**src/rtl/smg_pkg.sv**
```systemverilog
// Shared constants and helpers for the 7-segment scan display path.
// Latency: n/a (package only).
// Backpressure: n/a.
package smg_pkg;

  // Active-high segment patterns, bit0=a .. bit6=g
  localparam logic [6:0] SEG_0    = 7'h3F;
  localparam logic [6:0] SEG_1    = 7'h06;
  localparam logic [6:0] SEG_2    = 7'h5B;
  localparam logic [6:0] SEG_3    = 7'h4F;
  localparam logic [6:0] SEG_4    = 7'h66;
  localparam logic [6:0] SEG_5    = 7'h6D;
  localparam logic [6:0] SEG_6    = 7'h7D;
  localparam logic [6:0] SEG_7    = 7'h07;
  localparam logic [6:0] SEG_8    = 7'h7F;
  localparam logic [6:0] SEG_9    = 7'h6F;
  localparam logic [6:0] SEG_A    = 7'h77;
  localparam logic [6:0] SEG_B    = 7'h7C;
  localparam logic [6:0] SEG_C    = 7'h39;
  localparam logic [6:0] SEG_D    = 7'h5E;
  localparam logic [6:0] SEG_E    = 7'h79;
  localparam logic [6:0] SEG_DASH = 7'h40;
  localparam logic [6:0] SEG_OFF  = 7'h00;

  // Position of the decimal point inside the 8-bit seg word
  localparam int DP_BIT = 7;

  // Width of the binary digit select: max(1, clog2(n))
  function automatic int sel_width(input int n);
    int w;
    w = 0;
    for (int i = 0; i < 32; i++) begin
      if ((1 << w) < n) w = w + 1;
    end
    return (w < 1) ? 1 : w;
  endfunction

endpackage

```
**src/rtl/smg_scan_ctrl_if.sv**
```systemverilog
// Display bus between the lock FSM (master) and the scan controller (slave).
// Latency: n/a (wires only).
// Backpressure: none; the display accepts new data on any cycle.
interface smg_scan_ctrl_if
  import smg_pkg::*;
#(
  parameter int DIGITS = 8
);
  localparam int SEL_W = sel_width(DIGITS);

  logic [4*DIGITS-1:0] number;
  logic [DIGITS-1:0]   dp_mask;
  logic [DIGITS-1:0]   blank_mask;
  logic [DIGITS-1:0]   blink_mask;
  logic                all_dash;
  logic                load;
  logic [7:0]          seg;
  logic [SEL_W-1:0]    sel;
  logic                frame_start;

  modport master (
    output number, dp_mask, blank_mask, blink_mask, all_dash, load,
    input  seg, sel, frame_start
  );

  modport slave (
    input  number, dp_mask, blank_mask, blink_mask, all_dash, load,
    output seg, sel, frame_start
  );

endinterface

```
**src/rtl/smg_seg_decode.sv**
```systemverilog
// Hex nibble to active-high 7-segment pattern; code F renders as a dash.
// Latency: combinational, zero cycles.
// Backpressure: none.
module smg_seg_decode
  import smg_pkg::*;
(
  input  logic [3:0] code,
  output logic [6:0] pattern
);

  // Table lookup; every code maps to a visible glyph
  always_comb begin
    pattern = SEG_DASH;
    case (code)
      4'h0: pattern = SEG_0;
      4'h1: pattern = SEG_1;
      4'h2: pattern = SEG_2;
      4'h3: pattern = SEG_3;
      4'h4: pattern = SEG_4;
      4'h5: pattern = SEG_5;
      4'h6: pattern = SEG_6;
      4'h7: pattern = SEG_7;
      4'h8: pattern = SEG_8;
      4'h9: pattern = SEG_9;
      4'hA: pattern = SEG_A;
      4'hB: pattern = SEG_B;
      4'hC: pattern = SEG_C;
      4'hD: pattern = SEG_D;
      4'hE: pattern = SEG_E;
      default: pattern = SEG_DASH;
    endcase
  end

endmodule

```
**src/rtl/smg_scan_ctrl.sv**
```systemverilog
// Multiplexed 7-segment scan: shadowed digits, dp, blank, blink, dash mode, guard.
// Latency: seg one register stage after state; load visible on seg two edges later.
// Backpressure: none; free-running scan, load accepted every cycle.
module smg_scan_ctrl
  import smg_pkg::*;
#(
  parameter int DIGITS         = 8,
  parameter int SCAN_DIV       = 16,
  parameter int GUARD          = 1,
  parameter int BLINK_FRAMES   = 256,
  parameter int SEL_BASE       = 1,
  parameter int SEG_ACTIVE_LOW = 0
) (
  input  logic           clk,
  input  logic           rst_n,
  smg_scan_ctrl_if.slave bus
);

  localparam int SEL_W = sel_width(DIGITS);
  localparam int PRE_W = $clog2(SCAN_DIV);
  localparam int BLK_W = (BLINK_FRAMES > 1) ? $clog2(BLINK_FRAMES) : 1;

  localparam logic [PRE_W-1:0] PRE_LAST  = PRE_W'(SCAN_DIV - 1);
  localparam logic [PRE_W-1:0] GUARD_END = PRE_W'(GUARD);
  localparam logic [SEL_W-1:0] IDX_LAST  = SEL_W'(DIGITS - 1);
  localparam logic [SEL_W-1:0] SEL_RST   = SEL_W'(SEL_BASE);
  localparam logic [BLK_W-1:0] BLK_LAST  = BLK_W'(BLINK_FRAMES - 1);
  localparam logic [7:0]       INV_MASK  = (SEG_ACTIVE_LOW != 0) ? 8'hFF : 8'h00;

  logic [PRE_W-1:0]    pre;
  logic [SEL_W-1:0]    idx;
  logic [SEL_W-1:0]    idx_nxt;
  logic                pre_tc;
  logic                idx_tc;
  logic [BLK_W-1:0]    blk_cnt;
  logic                blink_phase;

  logic [4*DIGITS-1:0] sh_number;
  logic [DIGITS-1:0]   sh_dp;
  logic [DIGITS-1:0]   sh_blank;
  logic [DIGITS-1:0]   sh_blink;
  logic                sh_dash;

  logic [3:0]          digit_code [DIGITS];
  logic [6:0]          dec_pat;
  logic [7:0]          seg_raw;
  logic [7:0]          seg_q;
  logic [SEL_W-1:0]    sel_q;
  logic                fs_q;

  // Digit 0 is the leftmost (most significant) nibble
  for (genvar g = 0; g < DIGITS; g++) begin : g_digit
    assign digit_code[g] = sh_number[4*(DIGITS-1-g) +: 4];
  end

  smg_seg_decode u_decode (
    .code    (digit_code[idx]),
    .pattern (dec_pat)
  );

  // Terminal counts and the next digit index
  always_comb begin
    pre_tc  = (pre == PRE_LAST);
    idx_tc  = (idx == IDX_LAST);
    idx_nxt = idx;
    if (pre_tc) idx_nxt = idx_tc ? '0 : idx + SEL_W'(1);
  end

  // Prescaler, digit index, select and frame pulse; sel tracks index on the same edge
  always_ff @(posedge clk or negedge rst_n) begin
    if (!rst_n) begin
      pre   <= '0;
      idx   <= '0;
      sel_q <= SEL_RST;
      fs_q  <= 1'b0;
    end else begin
      pre   <= pre_tc ? '0 : pre + PRE_W'(1);
      idx   <= idx_nxt;
      sel_q <= SEL_RST + idx_nxt;
      fs_q  <= pre_tc && idx_tc;
    end
  end

  // Blink phase toggles every BLINK_FRAMES completed frames
  always_ff @(posedge clk or negedge rst_n) begin
    if (!rst_n) begin
      blk_cnt     <= '0;
      blink_phase <= 1'b0;
    end else if (pre_tc && idx_tc) begin
      if (blk_cnt == BLK_LAST) begin
        blk_cnt     <= '0;
        blink_phase <= ~blink_phase;
      end else begin
        blk_cnt <= blk_cnt + BLK_W'(1);
      end
    end
  end

  // Shadow copy of the display request; resets to all dashes
  always_ff @(posedge clk or negedge rst_n) begin
    if (!rst_n) begin
      sh_number <= '1;
      sh_dp     <= '0;
      sh_blank  <= '0;
      sh_blink  <= '0;
      sh_dash   <= 1'b0;
    end else if (bus.load) begin
      sh_number <= bus.number;
      sh_dp     <= bus.dp_mask;
      sh_blank  <= bus.blank_mask;
      sh_blink  <= bus.blink_mask;
      sh_dash   <= bus.all_dash;
    end
  end

  // Segment priority: guard, dash mode, blank, blink, then decoded glyph with dp
  always_comb begin
    seg_raw = {1'b0, SEG_OFF};
    if (pre < GUARD_END) begin
      seg_raw = {1'b0, SEG_OFF};
    end else if (sh_dash) begin
      seg_raw = {1'b0, SEG_DASH};
    end else if (sh_blank[idx]) begin
      seg_raw = {1'b0, SEG_OFF};
    end else if (sh_blink[idx] && blink_phase) begin
      seg_raw = {1'b0, SEG_OFF};
    end else begin
      seg_raw         = {1'b0, dec_pat};
      seg_raw[DP_BIT] = sh_dp[idx];
    end
  end

  // Output register; polarity inversion also covers the off pattern
  always_ff @(posedge clk or negedge rst_n) begin
    if (!rst_n) seg_q <= INV_MASK;
    else        seg_q <= seg_raw ^ INV_MASK;
  end

  assign bus.seg         = seg_q;
  assign bus.sel         = sel_q;
  assign bus.frame_start = fs_q;

endmodule

```
**src/flat_wrapper.sv**
```systemverilog
// flat-port wrapper written by rule: the top's interface ports become plain ports
module smg_scan_ctrl_flat import smg_pkg::*;
#(
  parameter int DIGITS         = 8,
  parameter int SCAN_DIV       = 16,
  parameter int GUARD          = 1,
  parameter int BLINK_FRAMES   = 256,
  parameter int SEL_BASE       = 1,
  parameter int SEG_ACTIVE_LOW = 0
)
  (clk, rst_n, bus_number, bus_dp_mask, bus_blank_mask, bus_blink_mask, bus_all_dash, bus_load, bus_seg, bus_sel, bus_frame_start);
  smg_scan_ctrl_if #(.DIGITS(DIGITS)) bus_i ();
  input  logic clk;
  input  logic rst_n;
  input wire logic [$bits(bus_i.number)-1:0] bus_number;
  input wire logic [$bits(bus_i.dp_mask)-1:0] bus_dp_mask;
  input wire logic [$bits(bus_i.blank_mask)-1:0] bus_blank_mask;
  input wire logic [$bits(bus_i.blink_mask)-1:0] bus_blink_mask;
  input wire logic [$bits(bus_i.all_dash)-1:0] bus_all_dash;
  input wire logic [$bits(bus_i.load)-1:0] bus_load;
  output wire logic [$bits(bus_i.seg)-1:0] bus_seg;
  output wire logic [$bits(bus_i.sel)-1:0] bus_sel;
  output wire logic [$bits(bus_i.frame_start)-1:0] bus_frame_start;
  assign bus_i.number = bus_number;
  assign bus_i.dp_mask = bus_dp_mask;
  assign bus_i.blank_mask = bus_blank_mask;
  assign bus_i.blink_mask = bus_blink_mask;
  assign bus_i.all_dash = bus_all_dash;
  assign bus_i.load = bus_load;
  assign bus_seg = bus_i.seg;
  assign bus_sel = bus_i.sel;
  assign bus_frame_start = bus_i.frame_start;
  smg_scan_ctrl #(.DIGITS(DIGITS), .SCAN_DIV(SCAN_DIV), .GUARD(GUARD), .BLINK_FRAMES(BLINK_FRAMES), .SEL_BASE(SEL_BASE), .SEG_ACTIVE_LOW(SEG_ACTIVE_LOW)) u_core (.clk(clk), .rst_n(rst_n), .bus(bus_i));
endmodule
```
**config.mk**
```make
export PLATFORM = ihp-sg13g2
export DESIGN_NAME = smg_scan_ctrl_flat
export DESIGN_NICKNAME = d
export VERILOG_FILES = /design/src/rtl/smg_pkg.sv /design/src/rtl/smg_scan_ctrl_if.sv /design/src/rtl/smg_seg_decode.sv /design/src/rtl/smg_scan_ctrl.sv /design/src/flat_wrapper.sv
export SDC_FILE = /design/constraint.sdc
export NUM_CORES = 1
export LEC_CHECK = 0
export ABC_AREA = 0
export BUFFER_PORTS_ARGS = -buffer_cell sg13g2_buf_2
export CAP_MARGIN = 0
export CORE_ASPECT_RATIO = 0.8
export CORE_MARGIN = 25
export CORE_UTILIZATION = 25
export DETAILED_ROUTE_END_ITERATION = 8
export GPL_TIMING_DRIVEN = 0
export HOLD_SLACK_MARGIN = 0.03
export SETUP_SLACK_MARGIN = 0.2
export SLEW_MARGIN = 10
export SYNTH_ARGS = -nofsm -noshare
export SYNTH_HDL_FRONTEND = slang
export SYNTH_HIERARCHICAL = 1
export SYNTH_SLANG_ARGS = --single-unit
```
**constraint.sdc**
```tcl
create_clock -name clk -period 2.47 [get_ports clk]
set_clock_uncertainty 0.2 [all_clocks]
set_input_delay 0 -clock clk [delete_from_list [all_inputs] [get_ports clk]]
set_output_delay 0 -clock clk [all_outputs]
set_load 0.05 [all_outputs]
```
# Word-level counts from Yosys, hierarchy flattened
# Memory sizes are Yosys's and may differ from the RTL's.
# Cells that the tools add are included.
[op_classes] bitwise_logic=2 shift=0 div_mod_pow=0 n_addsub=4 n_lt_le_gt_ge=3 n_reduce_logical=3 n_mul=0 n_eq_ne=3 muxes=17
[op_table] op="2-to-1 mux 8 bit" n=5
[op_table] op="binary-select mux 4 bit (select 3 bit)" n=1
[op_table] op="2-to-1 mux 4 bit" n=3
[op_table] op="binary-select mux 1 bit (select 3 bit)" n=3
[op_table] op="adder 8 x 1 -> 8 bit (second input constant)" n=1
[op_table] op="== test 8 bit (second input constant)" n=1
[op_table] op="2-to-1 mux 3 bit" n=2
[op_table] op="adder 4 x 1 -> 4 bit (second input constant)" n=1
[op_table] op="== test 4 bit (second input constant)" n=1
[op_table] op=">= comparator 4 bit (second input constant)" n=1
[op_table] op="< comparator 3 x 4 -> 1 bit (second input constant)" n=1
[op_table] op="< comparator 4 x 1 -> 1 bit (second input constant)" n=1
[op_table] op="NOT 3 -> 4 bit" n=1
[op_table] op="adder 1 x 3 -> 3 bit (first input constant)" n=1
[op_table] op="adder 3 x 1 -> 3 bit (second input constant)" n=1
[op_table] op="== test 3 bit (second input constant)" n=1
[op_table] op="2-to-1 mux 1 bit" n=3
[op_table] op="logical AND 1 bit" n=2
[op_table] op="AND reduction 2 bit" n=1
[op_table] op="NOT 1 bit" n=1
[word_totals] memories=1 reg_bits=85 inputBits=60 latchBits=0 ramBits=0 romBits=112
[memory_table] memory="(name not given)" depth=16 width=7 rd=1 rd_clocked_by_memory_dff=0 wr=0 line="smg_seg_decode.sv:14" source="case (code)"

# Logic depth before layout (Yosys ltp)
# Gate-level depths: netlist of run 1.
# An unclocked memory read counts as a cell.
[depth] word_depth=9 mapped_depth=11 mapped_depth_nobuf=8

# Cells and area by module
# The synthesis of run 1 kept the hierarchy.
[by_module_without_submodules] module="smg_scan_ctrl" area_per_inst_um2=6617.1 seq_area_each_um2=4164.0 cells_each=279 n_inst=1
[by_module_without_submodules] module="smg_seg_decode" area_per_inst_um2=308.4 seq_area_each_um2=0.0 cells_each=30 n_inst=1

# Worst setup path before layout of run 1
# Ideal clock, no wire load.
[synth_timing] path_type="register -> register" start="register u_core.idx[1]" end="register u_core.seg_q[0] (netlist: u_core/bus.seg[0])" path_stages_with_launch=10 t_required_ns=2.153 arrival_ns=1.540 n_path_buf=3 path_slack_ns=0.613 path_cell_list="dfrbpq_1 buf_4 buf_1 mux4_1 a21oi_1 or2_1 buf_8 o21ai_1 a221oi_1 and2_1"
[synth_between] elab_chain_len=9 word_cells_on_any_way=14 classes_between="mux: 11; bitwise: 1; reduce/logical: 1; memory: 1"
[synth_lines] item="start: declaration" line="smg_scan_ctrl.sv:31" source="logic [SEL_W-1:0] idx;"
[synth_lines] item="start signal: assignment" line="smg_scan_ctrl.sv:78" source="idx <= idx_nxt;"
[synth_lines] item="NOT 3 -> 4 bit (not written as such)" line="smg_scan_ctrl.sv:57" source=".code (digit_code[idx]),"
[synth_lines] item="binary-select mux 4 bit (select 3 bit)" line="smg_scan_ctrl.sv:57"
[synth_lines] item="2-to-1 mux 4 bit (not written as such) (2 in a row)" line="smg_scan_ctrl.sv:57"
[synth_lines] item="memory (16 x 7 bit)"
[synth_lines] item="via u_core.dec_pat[0]" line="smg_scan_ctrl.sv:45" source="logic [6:0] dec_pat;"
[synth_lines] item="2-to-1 mux 8 bit" line="smg_scan_ctrl.sv:125" source="end else if (sh_blink[idx] && blink_phase) begin"
[synth_lines] item="2-to-1 mux 8 bit" line="smg_scan_ctrl.sv:123" source="end else if (sh_blank[idx]) begin"
[synth_lines] item="2-to-1 mux 8 bit" line="smg_scan_ctrl.sv:121" source="end else if (sh_dash) begin"
[synth_lines] item="2-to-1 mux 8 bit" line="smg_scan_ctrl.sv:119" source="if (pre < GUARD_END) begin"
[synth_lines] item="via u_core.seg_raw[0]" line="smg_scan_ctrl.sv:46" source="logic [7:0] seg_raw;"
[synth_lines] item="end signal: assignment" line="smg_scan_ctrl.sv:136" source="else seg_q <= seg_raw ^ INV_MASK;"
[synth_lines] item="end: declaration" line="smg_scan_ctrl.sv:47" source="logic [7:0] seg_q;"
# The timed path passes the listed nets, and every way through them passes these cells. The select of a mux whose other input is x is not followed.
# A chain may end at the register's enable or synchronous reset.

# Worst setup path in the final report of run 1
# Same ends and word-level chain as after synthesis.

==> results of run 1 <==
[critical path: stages (launching register included)]
cell,delay [ns]
dfrbpq_1,0.25
buf_4,0.14
buf_2,0.14
buf_2,0.14
buf_4,0.14
mux4_1,0.25
a21oi_2,0.10
buf_4,0.14
or2_1,0.10
buf_8,0.08
o21ai_1,0.06
a221oi_1,0.16
and2_1,0.12
[synth_stat cells, drive strengths merged, types with 2 or more instances]
cell type / instances / share of area [%]
a21oi: 36 / 4.7
a221oi: 3 / 0.63
a22oi: 2 / 0.31
and2: 14 / 1.9
and4: 5 / 1.1
buf: 21 / 3.6
dfrbpq: 85 / 60
inv: 6 / 0.47
mux2: 28 / 7.3
mux4: 12 / 6.6
nand2: 11 / 1.2
nand2b: 2 / 0.26
nand3: 5 / 0.65
nand4: 6 / 0.94
nor2: 36 / 3.8
nor2b: 5 / 0.71
o21ai: 11 / 1.4
or3: 3 / 0.58
xnor2: 12 / 2.5
xor2: 4 / 0.84
[flip-flops by register name, indices dropped and copies added, names as in the netlist, 3 cells and up]
register / count
u_core/blk_cnt: 8
u_core/bus.seg: 8
u_core/bus.sel: 3
u_core/digit_code: 32
u_core/idx: 3
u_core/pre: 4
u_core/sh_blank: 8
u_core/sh_blink: 8
u_core/sh_dp: 8
[metal layers]
metal / track usage (%) / up-vias / part of all wire (%)
Metal1: - / 1640 / -
Metal2: 13.3 / 1509 / 57
Metal3: 7.21 / 54 / 42
Metal4: 0 / 0 / 1.3
Metal5: 0 / - / 0
[cells in the final DEF (no fill, tap or decap), drive strengths merged, types with 11 or more instances in the layout]
cell	instances
a21oi	36
and2	14
o21ai	11
mux4	12
buf	142
dlygate4sd3	108
mux2	28
xnor2	12
inv	17
dfrbpq	85
nand2	11
nor2	36
[logic make-up (layout without fill, tap and decap cells)]
family | Yosys count | after routing | synth area share [%]
AND/OR/NAND/NOR | 89 | 89 | 11.4
flip-flops | 85 | 85 | 60.1
AO/OA/AOI/OAI | 52 | 52 | 7.10
multiplexers | 40 | 40 | 13.9
buffers and inverters | 27 | 267 | 4.11
XOR/XNOR | 16 | 16 | 3.35
[worst max path at each step]
stage	slack [ns]	depth (start not counted)	to	from
final	0.33	12	u_core/bus.seg[0]$_DFF_PN0_	u_core/idx[1]$_DFF_PN0_
after global routing	0.22	12	u_core/bus.seg[0]$_DFF_PN0_	u_core/idx[1]$_DFF_PN0_
after global placement	0.26	10	u_core/bus.seg[6]$_DFF_PN0_	u_core/idx[1]$_DFF_PN0_
after detailed placement	-0.26	14	u_core/bus.seg[0]$_DFF_PN0_	u_core/idx[0]$_DFF_PN0_
after CTS	0.20	14	u_core/bus.seg[0]$_DFF_PN0_	u_core/idx[0]$_DFF_PN0_
after floorplan	0.61	9	u_core/bus.seg[0]$_DFF_PN0_	u_core/idx[1]$_DFF_PN0_
[through the flow]
stage | utilization [%] | hold WS (ns) | setup slack (ns) | cells | instance area (um^2)
floorplan | - | -0.128 | 0.613 | 309 | 6930
global placement | 28.4 | -0.0665 | 0.256 | 379 | 7560
detailed placement | 29.3 | -0.0653 | -0.264 | 411 | 7790
CTS | 38.7 | -0.300 | 0.203 | 542 | 10300
global route | 39.3 | 0.0312 | 0.218 | 549 | 10500
finish | 39.3 | 0.0298 | 0.329 | 549 | 10500
[power by group]
group	total [W]	switching, W	internal (W)
Sequential	0.00195	0.0000292	0.00192
Clock	0.00143	0.000443	0.000982
Combinational	0.000337	0.000122	0.000215
[cell type report]
type	count	area, um^2
buffer	21	265
timing repair buffer	212	2690
sequential	85	4160
inverter	6	32.7
clock inverter	11	59.9
fill	1580	16200
multi-input combinational	197	2500
clock buffer	17	749
[repair_timing]
| action | 4_1_cts | 5_1_grt |
|---|---|---|
| hold endpoints to repair | 65 | 10 |
| resized for setup | 11 | 7 |
| endpoints found under the setup margin | 7 | 6 |
| hold buffers | 101 | 7 |
| setup buffers | 2 | 0 |
==> reports/qor.csv, run 1 <==
stage;metric;value;unit
worst_hold_path;Hold EP;u_core/sh_blink[4]$_DFFE_PN0P_;
timing;Worst-Margin Slew;0.276;ns
critical_path;reg2reg start;u_core/idx[1]$_DFF_PN0_;
cts;cts bufs inserted;17;
detailed_routing;Metal3 Wirelength;7080;um
cts;maximum root-to-sink buffer count;2;
cts;Clock Latency Late Sink;0.30;ns
finish;# diodes;0;
synth;post-synth cell types;29;
detailed_routing;WL Metal4;227;um
die;row cnt;38;
worst_hold_path;Worst Hold Launch;bus_load;
placement;dpl hpwl;12100;um
finish;Final #Nets;600;
synth;post-synthesis instance total;309;
power_and_ir_drop;Pwr Total;0.00371;W
detailed_routing;Detail Route Antenna Nets;0;
cts;clock sink count;85;
detailed_routing;via count;3203;
critical_path;RR Endpoint;u_core/bus.seg[0]$_DFF_PN0_;
status;failing checks;max-fanout violations;
timing;Final min period;2.14;ns
worst_hold_path;Hold WC Path Type;primary input to flop;
timing;Slew Viols, Final;0;
synth;synthesis warning total;5;
die;die area;47000;um^2
cts;H-Tree Depth;4;
cts;clk slew on worst S/H paths;0.03;ns
power_and_ir_drop;power per cell area;355;nW/um^2
die;Core ar.;26600;um^2
synth;number of synthesized register bits;85;
detailed_routing;initial DRC count;137;
critical_path;Req. time, crit path;2.45;ns
detailed_routing;# DRC;0;
power_and_ir_drop;leakage power;1110;nW
global_route;grt total ovfl;0;
worst_hold_path;Hold Path Depth;4;
cts;Root Buffer Master;buf_8;
timing;Final period util;86.7;%
synth;synthesized area per cell;22.4;um^2
critical_path;CP Max Fanout;8;
critical_path;Reg2Reg Depth;12;
detailed_routing;Metal2 WL;9700;um
detailed_routing;via density per instance;5.83;
global_route;pin count of the biggest net entering global routing;17;
timing;Achievable Freq;0.467;GHz
synth;sequential-to-total area share from yosys stat;60.1;%
critical_path;Worst EP arrival;2.12;ns
timing;final hold vios;0;
critical_path;CP Class;flop to flop;
critical_path;CP endpoint kind;flop;
synth;net count after synthesis;369;
detailed_routing;Initial DRT Pass Iterations;4;
timing;Slew headroom;89.0;%
placement;gpl congestion;0.515;
detailed_routing;routed len/inst;31.0;um
finish;P&R area growth vs syn;51.0;%
power_and_ir_drop;maximum VDD drop;4870;uV
die;Die X;236;um
critical_path;Setup crit start kind;flop;
placement;IO Port Bufs;70;
die;Ports;72;
die;# Taps;0;
global_route;initial antenna violation count;0;
global_route;first-pass GRT wire length;25800;um
global_route;number of global-route vias before repair;3427;
detailed_routing;aggregate routed wire length;17000;um
global_route;GRT Total Usage;4.96;%
cts;TritonCTS clock tree;done;
die;Die Y;199;um
timing;Final setup viols;0;
status;outcome;finished, violations left;
critical_path;FF-to-FF setup slack;0.33;ns
synth;Synth Flop Type;dfrbpq_1;
synth;synthesized area;6930;um^2
die;Starting Density;26.0;%
finish;layout cell share with drive strength beyond 1;20.4;%
timing;RSZ-0062 raised after global routing;false;
timing;Total Negative Setup Slacks;0;ns
timing;max-fanout violation count;1;
job;max cap viols;0;
No activity file was read; power rests on OpenSTA's default activity.
==> inputs of run 2 (changes only) <==
--- a/config.mk
+++ b/config.mk
@@ -14,9 +14,8 @@
 export DETAILED_ROUTE_END_ITERATION = 8
 export GPL_TIMING_DRIVEN = 0
 export HOLD_SLACK_MARGIN = 0.03
-export SETUP_SLACK_MARGIN = 0.2
+export PLACE_DENSITY = 0.4
 export SLEW_MARGIN = 10
 export SYNTH_ARGS = -nofsm -noshare
 export SYNTH_HDL_FRONTEND = slang
-export SYNTH_HIERARCHICAL = 1
 export SYNTH_SLANG_ARGS = --single-unit
==> reports/qor.csv, run 2 <==
stage;metric;value;unit;change
critical_path;Crit path buffers/inverters;4;;-2
power_and_ir_drop;maximum VDD drop;6660;uV;+37%
placement;gpl congestion;0.496;;-3.7%
placement;area of placed instances;7730;um^2;-0.75%
placement;IO Port Bufs;70;;unchanged
synth;Synth Flop Type;dfrbpq_1;;
finish;most frequent cells in the layout;dlygate4sd3_1 (107), dfrbpq_1 (85), buf_2 (73);;
cts;Clock Latency Late Sink;0.30;ns;about the same
power_and_ir_drop;Clk pwr share;38.8;%;+0.4 points
critical_path;RR Endpoint;u_core.bus.seg[2]$_DFF_PN0_;;
cts;total setup buffers inserted after CTS;0;;-2
finish;commonest non-fill, non-tap cell in the layout;dlygate4sd3_1;;
status;failing checks;max-fanout violations;;
critical_path;reg2reg start;u_core.idx[1]$_DFF_PN0_;;
worst_hold_path;Worst Hold Launch;bus_dp_mask[1];;
global_route;grt total ovfl;0;;unchanged
die;Die Y;198;um;-0.20%
finish;# diodes;0;;unchanged
power_and_ir_drop;sw frac;15.7;%;-0.30 points
critical_path;CP Cell Sequence;buf_16 > buf_2 > buf_16 > buf_2 > mux4_1 > mux2_1 > nor4_2 > nand2b_2 > a221oi_1;;
worst_hold_path;Hold EP;u_core.sh_dp[1]$_DFFE_PN0P_;;
synth;synthesis warning total;1;;-4
finish;Final #Nets;578;;-3.7%
cts;H-Tree Depth;4;;unchanged
power_and_ir_drop;leakage power;1110;nW;-0.21%
finish;design area;10300;um^2;-1.5%
detailed_routing;# DRC;0;;unchanged
detailed_routing;Detail Route Antenna Nets;0;;unchanged
cts;cts bufs inserted;17;;unchanged
timing;Worst-Margin Slew;0.352;ns;+0.0760 ns
worst_hold_path;Hold WC Path Type;primary input to flop;;
status;outcome;finished, violations left;;
die;# Taps;0;;unchanged
worst_hold_path;Hold Path Depth;3;;-1
critical_path;Setup crit start kind;flop;;
power_and_ir_drop;power per cell area;358;nW/um^2;+0.85%
global_route;number of global-route vias before repair;3287;;-4.1%
synth;post-synthesis instance total;293;;-5.2%
detailed_routing;via density per instance;5.50;;-5.7%
critical_path;Worst path slowest cell;mux4_1;;
detailed_routing;initial DRC count;95;;-31%
critical_path;FF-to-FF setup slack;0.33;ns;about the same
timing;WHS;0.0508;ns;+0.0210 ns
timing;Final min period;2.14;ns;-0.00289 ns
cts;clk slew on worst S/H paths;0.03;ns;about the same
finish;max FFs per register;32;;unchanged
synth;sequential-to-total area share from yosys stat;60.4;%;+0.32 points
synth;post-synth top area share;60.4;%;+0.32 points
placement;dpl hpwl;11800;um;-1.8%
synth;Post-synth top cells;dfrbpq_1 (85), nor2_1 (37), a21oi_1 (36);;
global_route;Metal4 global-route usage;0;%;unchanged
die;Die X;236;um;-0.21%
detailed_routing;Initial DRT Pass Iterations;4;;unchanged
timing;Slew headroom;85.9;%;-3.0 points
timing;final hold vios;0;;unchanged
global_route;GRT Total Usage;4.72;%;-0.25 points
timing;RSZ-0062 raised after global routing;false;;
detailed_routing;WL Metal4;21;um;-91%
detailed_routing;routed len/inst;30.1;um;-2.9%
finish;P&R area growth vs syn;49.4;%;
timing;Slew Viols, Final;0;;unchanged
synth;net count after synthesis;353;;-4.3%
die;row cnt;38;;unchanged
power_and_ir_drop;Pint;0.00310;W;-0.36%
detailed_routing;aggregate routed wire length;15800;um;-6.8%
timing;Final period util;86.6;%;-0.12 points
finish;layout cell share with drive strength beyond 1;18.4;%;-2.0 points
critical_path;Req. time, crit path;2.42;ns;-0.03 ns
timing;Final setup viols;0;;unchanged
synth;synthesized area;6890;um^2;-0.52%
synth;post-synthesis mux area share;15.6;%;+1.7 points
die;die area;46800;um^2;-0.40%
job;max cap viols;0;;unchanged
cts;TritonCTS clock tree;done;;
synth;post-synthesis xor/xnor area fraction;3.79;%;+0.44 points
critical_path;CP Max Fanout;8;;unchanged
critical_path;Reg2Reg Depth;9;;-3
critical_path;CP endpoint kind;flop;;
synth;ranking of synthesized cells by area;dfrbpq_1 (60%), mux2_1 (7.9%), mux4_1 (7.7%);;
global_route;initial antenna violation count;0;;unchanged
cts;maximum root-to-sink buffer count;2;;unchanged
power_and_ir_drop;part of the power in registers;52.9;%;+0.4 points
detailed_routing;Metal3 Wirelength;7600;um;+7.4%
critical_path;Top Family by Delay on Critical Path;buffers and inverters;;
global_route;busiest grt layer;Metal2;;
critical_path;CP peak stage delay;0.26;ns;about the same
cts;Root Buffer Master;buf_8;;
global_route;pin count of the biggest net entering global routing;17;;unchanged
power_and_ir_drop;Logic pwr share;8.3;%;-0.8 points
power_and_ir_drop;Pwr Total;0.00368;W;-0.71%
synth;synthesized area per cell;23.5;um^2;+4.9%
synth;largest family of logic cells by synthesized area;multiplexers;;
synth;post-synthesis simple-gate area fraction;9.74;%;-1.6 points
die;Starting Density;26.0;%;-0.069 points
power_and_ir_drop;Switching Power;0.000579;W;-2.5%
critical_path;Worst EP arrival;2.09;ns;-0.03 ns
die;Core ar.;26500;um^2;-0.26%
synth;complex-gate fraction of the synthesized area;6.08;%;-1.0 points
global_route;Metal3 Use GR;8.27;%;+1.1 points
synth;post-synth cell types;29;;unchanged
die;Ports;72;;unchanged
detailed_routing;Metal2 WL;8220;um;-15%
cts;clock sink count;85;;unchanged
detailed_routing;via count;2898;;-9.5%
synth;most frequent cell after synthesis;dfrbpq_1;;
synth;Synth area leader;dfrbpq_1;;
critical_path;CP Class;flop to flop;;
timing;max-fanout violation count;1;;unchanged
global_route;Metal2 usage;10.8;%;-2.5 points
timing;Achievable Freq;0.468;GHz;+0.14%
global_route;first-pass GRT wire length;24100;um;-6.5%
synth;number of synthesized register bits;85;;unchanged
-- run 2: worst register-to-register path, stage delays in order (launching register included) --
cell	delay [ns]
dfrbpq_1	0.21
buf_16	0.09
buf_2	0.22
buf_16	0.14
buf_2	0.16
mux4_1	0.26
mux2_1	0.14
nor4_2	0.23
nand2b_2	0.19
a221oi_1	0.14
-- run 2: per-layer routing --
| metal | part of all wire (%) | vias up |
|---|---|---|
| Metal5 | 0 | - |
| Metal4 | 0.13 | 0 |
| Metal3 | 48 | 8 |
| Metal2 | 52 | 1313 |
| Metal1 | - | 1577 |
-- run 2: power by group through the flow --
stage,sequential [W],clock (W),combinational [W]
6_report,0.00195,0.00143,0.000308
3_5_place_dp,0.00196,0,0.000200
4_1_cts,0.00195,0.00146,0.000305
3_3_place_gp,0.00197,0,0.000187
2_1_floorplan,0.00195,0,0.000110
5_1_grt,0.00196,0.00151,0.000337
-- run 2: area by class of cell --
type,instances,area [um^2]
fillers,1609,16200
inverters,6,32.7
clock inverters,11,59.9
flip-flops and latches,85,4160
plain buffers,18,263
repair buffers,206,2600
clock buffers,17,749
multi-input cells,184,2430
-- run 2: worst max-delay path by stage --
| stage | startpoint | slack [ns] | endpoint | cells after the start |
|---|---|---|---|---|
| 3_5_place_dp | u_core.idx[1]$_DFF_PN0_ | -0.09 | u_core.bus.seg[2]$_DFF_PN0_ | 9 |
| 4_1_cts | u_core.idx[1]$_DFF_PN0_ | 0.12 | u_core.bus.seg[2]$_DFF_PN0_ | 9 |
| 2_1_floorplan | u_core.idx[1]$_DFF_PN0_ | 1.06 | u_core.bus.seg[0]$_DFF_PN0_ | 7 |
| 5_1_grt | u_core.idx[1]$_DFF_PN0_ | 0.12 | u_core.bus.seg[2]$_DFF_PN0_ | 9 |
| 6_report | u_core.idx[1]$_DFF_PN0_ | 0.33 | u_core.bus.seg[2]$_DFF_PN0_ | 9 |
| 3_3_place_gp | u_core.idx[0]$_DFF_PN0_ | 0.66 | u_core.bus.seg[2]$_DFF_PN0_ | 5 |
-- run 2: timing repair --
action / CTS / global route
gates resized for setup: 1 / 1
hold buffers: 101 / 6
pin swaps: 0 / 0
endpoints found under the hold margin: 67 / 14
endpoints found under the setup margin: 6 / 1
-- run 2: kinds of logic after synthesis --
family	after synthesis
AO/OA/AOI/OAI	44
buffers and inverters	24
flip-flops	85
XOR/XNOR	18
AND/OR/NAND/NOR	78
multiplexers	44
-- run 2: per-stage QoR --
stage,TNS (ns),setup WS (ns),util [%],instances
global route,0,0.120,38.8,527
global placement,0,0.659,28.3,363
finish,0,0.332,38.8,527
floorplan,0,1.06,-,293
detailed placement,-0.287,-0.0864,29.1,392
CTS,0,0.118,38.4,521
==> inputs of run 3 (changes only) <==
==> constraint.sdc (replaced) <==
create_clock -name clk -period 2.5 [get_ports clk]
set_clock_uncertainty 0.2 [all_clocks]
set_input_delay 0 -clock clk [delete_from_list [all_inputs] [get_ports clk]]
set_output_delay 0 -clock clk [all_outputs]
set_load 0.05 [all_outputs]
==> reports/qor.csv, run 3 (synthesis results as in run 2) <==
stage;metric;value;unit;change
timing;final hold vios;0;;unchanged
timing;max-fanout violation count;1;;unchanged
finish;layout cell share with drive strength beyond 1;18.2;%;-0.19 points
die;Starting Density;26.0;%;unchanged
global_route;grt total ovfl;0;;unchanged
placement;gpl congestion;0.496;;unchanged
cts;Root Buffer Master;buf_8;;
detailed_routing;via density per instance;5.51;;+0.21%
timing;WHS;0.0518;ns;+0.00102 ns
global_route;number of global-route vias before repair;3287;;unchanged
placement;IO Port Bufs;70;;unchanged
timing;RSZ-0062 raised after global routing;false;;
critical_path;CP Cell Sequence;buf_16 > buf_2 > buf_16 > buf_1 > mux4_1 > mux2_1 > nor4_2 > nand2b_2 > a221oi_1;;
power_and_ir_drop;power per cell area;354;nW/um^2;-1.2%
status;outcome;finished, violations left;;
timing;Slew headroom;85.9;%;about the same
die;die area;46800;um^2;unchanged
critical_path;CP endpoint kind;flop;;
die;row cnt;38;;unchanged
critical_path;Setup crit start kind;flop;;
placement;Post-Place Cells;392;;unchanged
die;# Taps;0;;unchanged
power_and_ir_drop;leakage power;1110;nW;about the same
die;Die X;236;um;unchanged
critical_path;CP Max Fanout;8;;unchanged
detailed_routing;Initial DRT Pass Iterations;4;;unchanged
finish;Final #Nets;578;;unchanged
global_route;GRT Total Usage;4.72;%;unchanged
placement;area of placed instances;7730;um^2;unchanged
finish;commonest non-fill, non-tap cell in the layout;dlygate4sd3_1;;
timing;Achievable Freq;0.444;GHz;-5.0%
cts;Clock Latency Late Sink;0.30;ns;about the same
global_route;first-pass GRT wire length;24100;um;unchanged
critical_path;most frequent cell on the critical path;buf_16;;
placement;dpl hpwl;11800;um;unchanged
critical_path;Worst EP arrival;2.20;ns;+0.11 ns
power_and_ir_drop;maximum VDD drop;6580;uV;-1.2%
critical_path;Req. time, crit path;2.45;ns;+0.03 ns
timing;Slew Viols, Final;0;;unchanged
finish;fill cell count;1609;;unchanged
cts;maximum root-to-sink buffer count;2;;unchanged
worst_hold_path;Hold WC Path Type;primary input to flop;;
detailed_routing;# DRC;0;;unchanged
detailed_routing;initial DRC count;95;;unchanged
critical_path;CP peak stage delay;0.30;ns;+0.04 ns
finish;most frequent cells in the layout;dlygate4sd3_1 (107), dfrbpq_1 (85), buf_2 (72);;
timing;Worst-Margin Slew;0.352;ns;-0.00000310 ns
detailed_routing;aggregate routed wire length;15800;um;-0.10%
finish;max FFs per register;32;;unchanged
status;failing checks;max-fanout violations;;
timing;Final min period;2.25;ns;+0.113 ns
global_route;initial antenna violation count;0;;unchanged
critical_path;Worst path slowest cell;mux4_1;;
job;max cap viols;0;;unchanged
timing;Final setup viols;0;;unchanged
cts;clock sink count;85;;unchanged
cts;H-Tree Depth;4;;unchanged
detailed_routing;Detail Route Antenna Nets;0;;unchanged
critical_path;CP Class;flop to flop;;
detailed_routing;routed len/inst;30.0;um;-0.10%
die;Ports;72;;unchanged
cts;cts bufs inserted;17;;unchanged
die;Core ar.;26500;um^2;unchanged
finish;P&R area growth vs syn;49.4;%;about the same
cts;clk slew on worst S/H paths;0.03;ns;about the same
global_route;pin count of the biggest net entering global routing;17;;unchanged
detailed_routing;via count;2904;;+0.21%
die;Die Y;198;um;unchanged
finish;Final Non-Filler Cells;527;;unchanged
finish;design area;10300;um^2;about the same
timing;Final period util;90.0;%;+3.5 points
finish;# diodes;0;;unchanged
cts;TritonCTS clock tree;done;;
## run 3: cell count changes in the layout (fill, tap and decap cells not counted)
cell / change
buf_2: -1
buf_1: +1
## run 3: path summary, 6_finish.rpt
| kind | slack, ns | endpoint | from | cells after the start |
|---|---|---|---|---|
| max | 0.25 | u_core.bus.seg[2]$_DFF_PN0_ | u_core.idx[1]$_DFF_PN0_ | 9 |
| min | 0.05 | u_core.sh_dp[1]$_DFFE_PN0P_ | bus_dp_mask[1] | 3 |
| max reg2reg | 0.25 | u_core.bus.seg[2]$_DFF_PN0_ | u_core.idx[1]$_DFF_PN0_ | 9 |
| min reg2reg | 0.07 | u_core.blk_cnt[4]$_DFFE_PN0P_ | u_core.blk_cnt[4]$_DFFE_PN0P_ | 1 |
| max in group asynchronous | 1.21 | u_core.sh_dp[1]$_DFFE_PN0P_ | rst_n | 5 |
| min in group asynchronous | 0.23 | u_core.pre[1]$_DFF_PN0_ | rst_n | 3 |
## run 3: power breakdown
part | switching (W) | internal, W
sequential | 0.0000292 | 0.00190
combinational | 0.000103 | 0.000201
clock | 0.000440 | 0.000970
## run 3: metal layers
layer   part of all wire [%]  global-route usage, %  wire length [um]
Metal5                     0                      0                 0
Metal3                    48                   8.27              7590
Metal2                    52                   10.8              8210
Metal4                  0.20                      0                31
## run 3: metrics by stage
stage | TNS, ns | util [%] | worst slack (ns) | power, W
5_1_grt | 0 | 38.8 | 0.0187 | 0.00375
6_report | 0 | 38.8 | 0.249 | 0.00364
3_3_place_gp | 0 | 28.3 | 0.689 | 0.00213
4_1_cts | 0 | 38.4 | 0.148 | 0.00367
2_1_floorplan | 0 | - | 1.09 | 0.00204
3_5_place_dp | -0.147 | 29.1 | -0.0564 | 0.00214
## run 3: area by class of cell
type	count	area, um^2	share of cell area (%)
multi-input cells	184	2430	23.6
inverters	6	32.7	0.317
repair buffers	206	2590	25.2
clock inverters	11	59.9	0.582
flip-flops and latches	85	4160	40.5
clock buffers	17	749	7.28
plain buffers	18	263	2.56
## run 3: repair_timing
| action | CTS | global route |
|---|---|---|
| endpoints found under the setup margin | 4 | 0 |
| setup buffers | 0 | 0 |
| resized for setup | 1 | 0 |
| hold buffers | 101 | 6 |
| endpoints found under the hold margin | 67 | 14 |
## run 3: worst max-delay path: cells and delay by family, from the launching register on
family                 cells  cell delay (ns)
buffers and inverters      4             0.69
AND/OR/NAND/NOR            2             0.42
AO/OA/AOI/OAI              1             0.13
flip-flops                 1             0.21
multiplexers               2             0.45
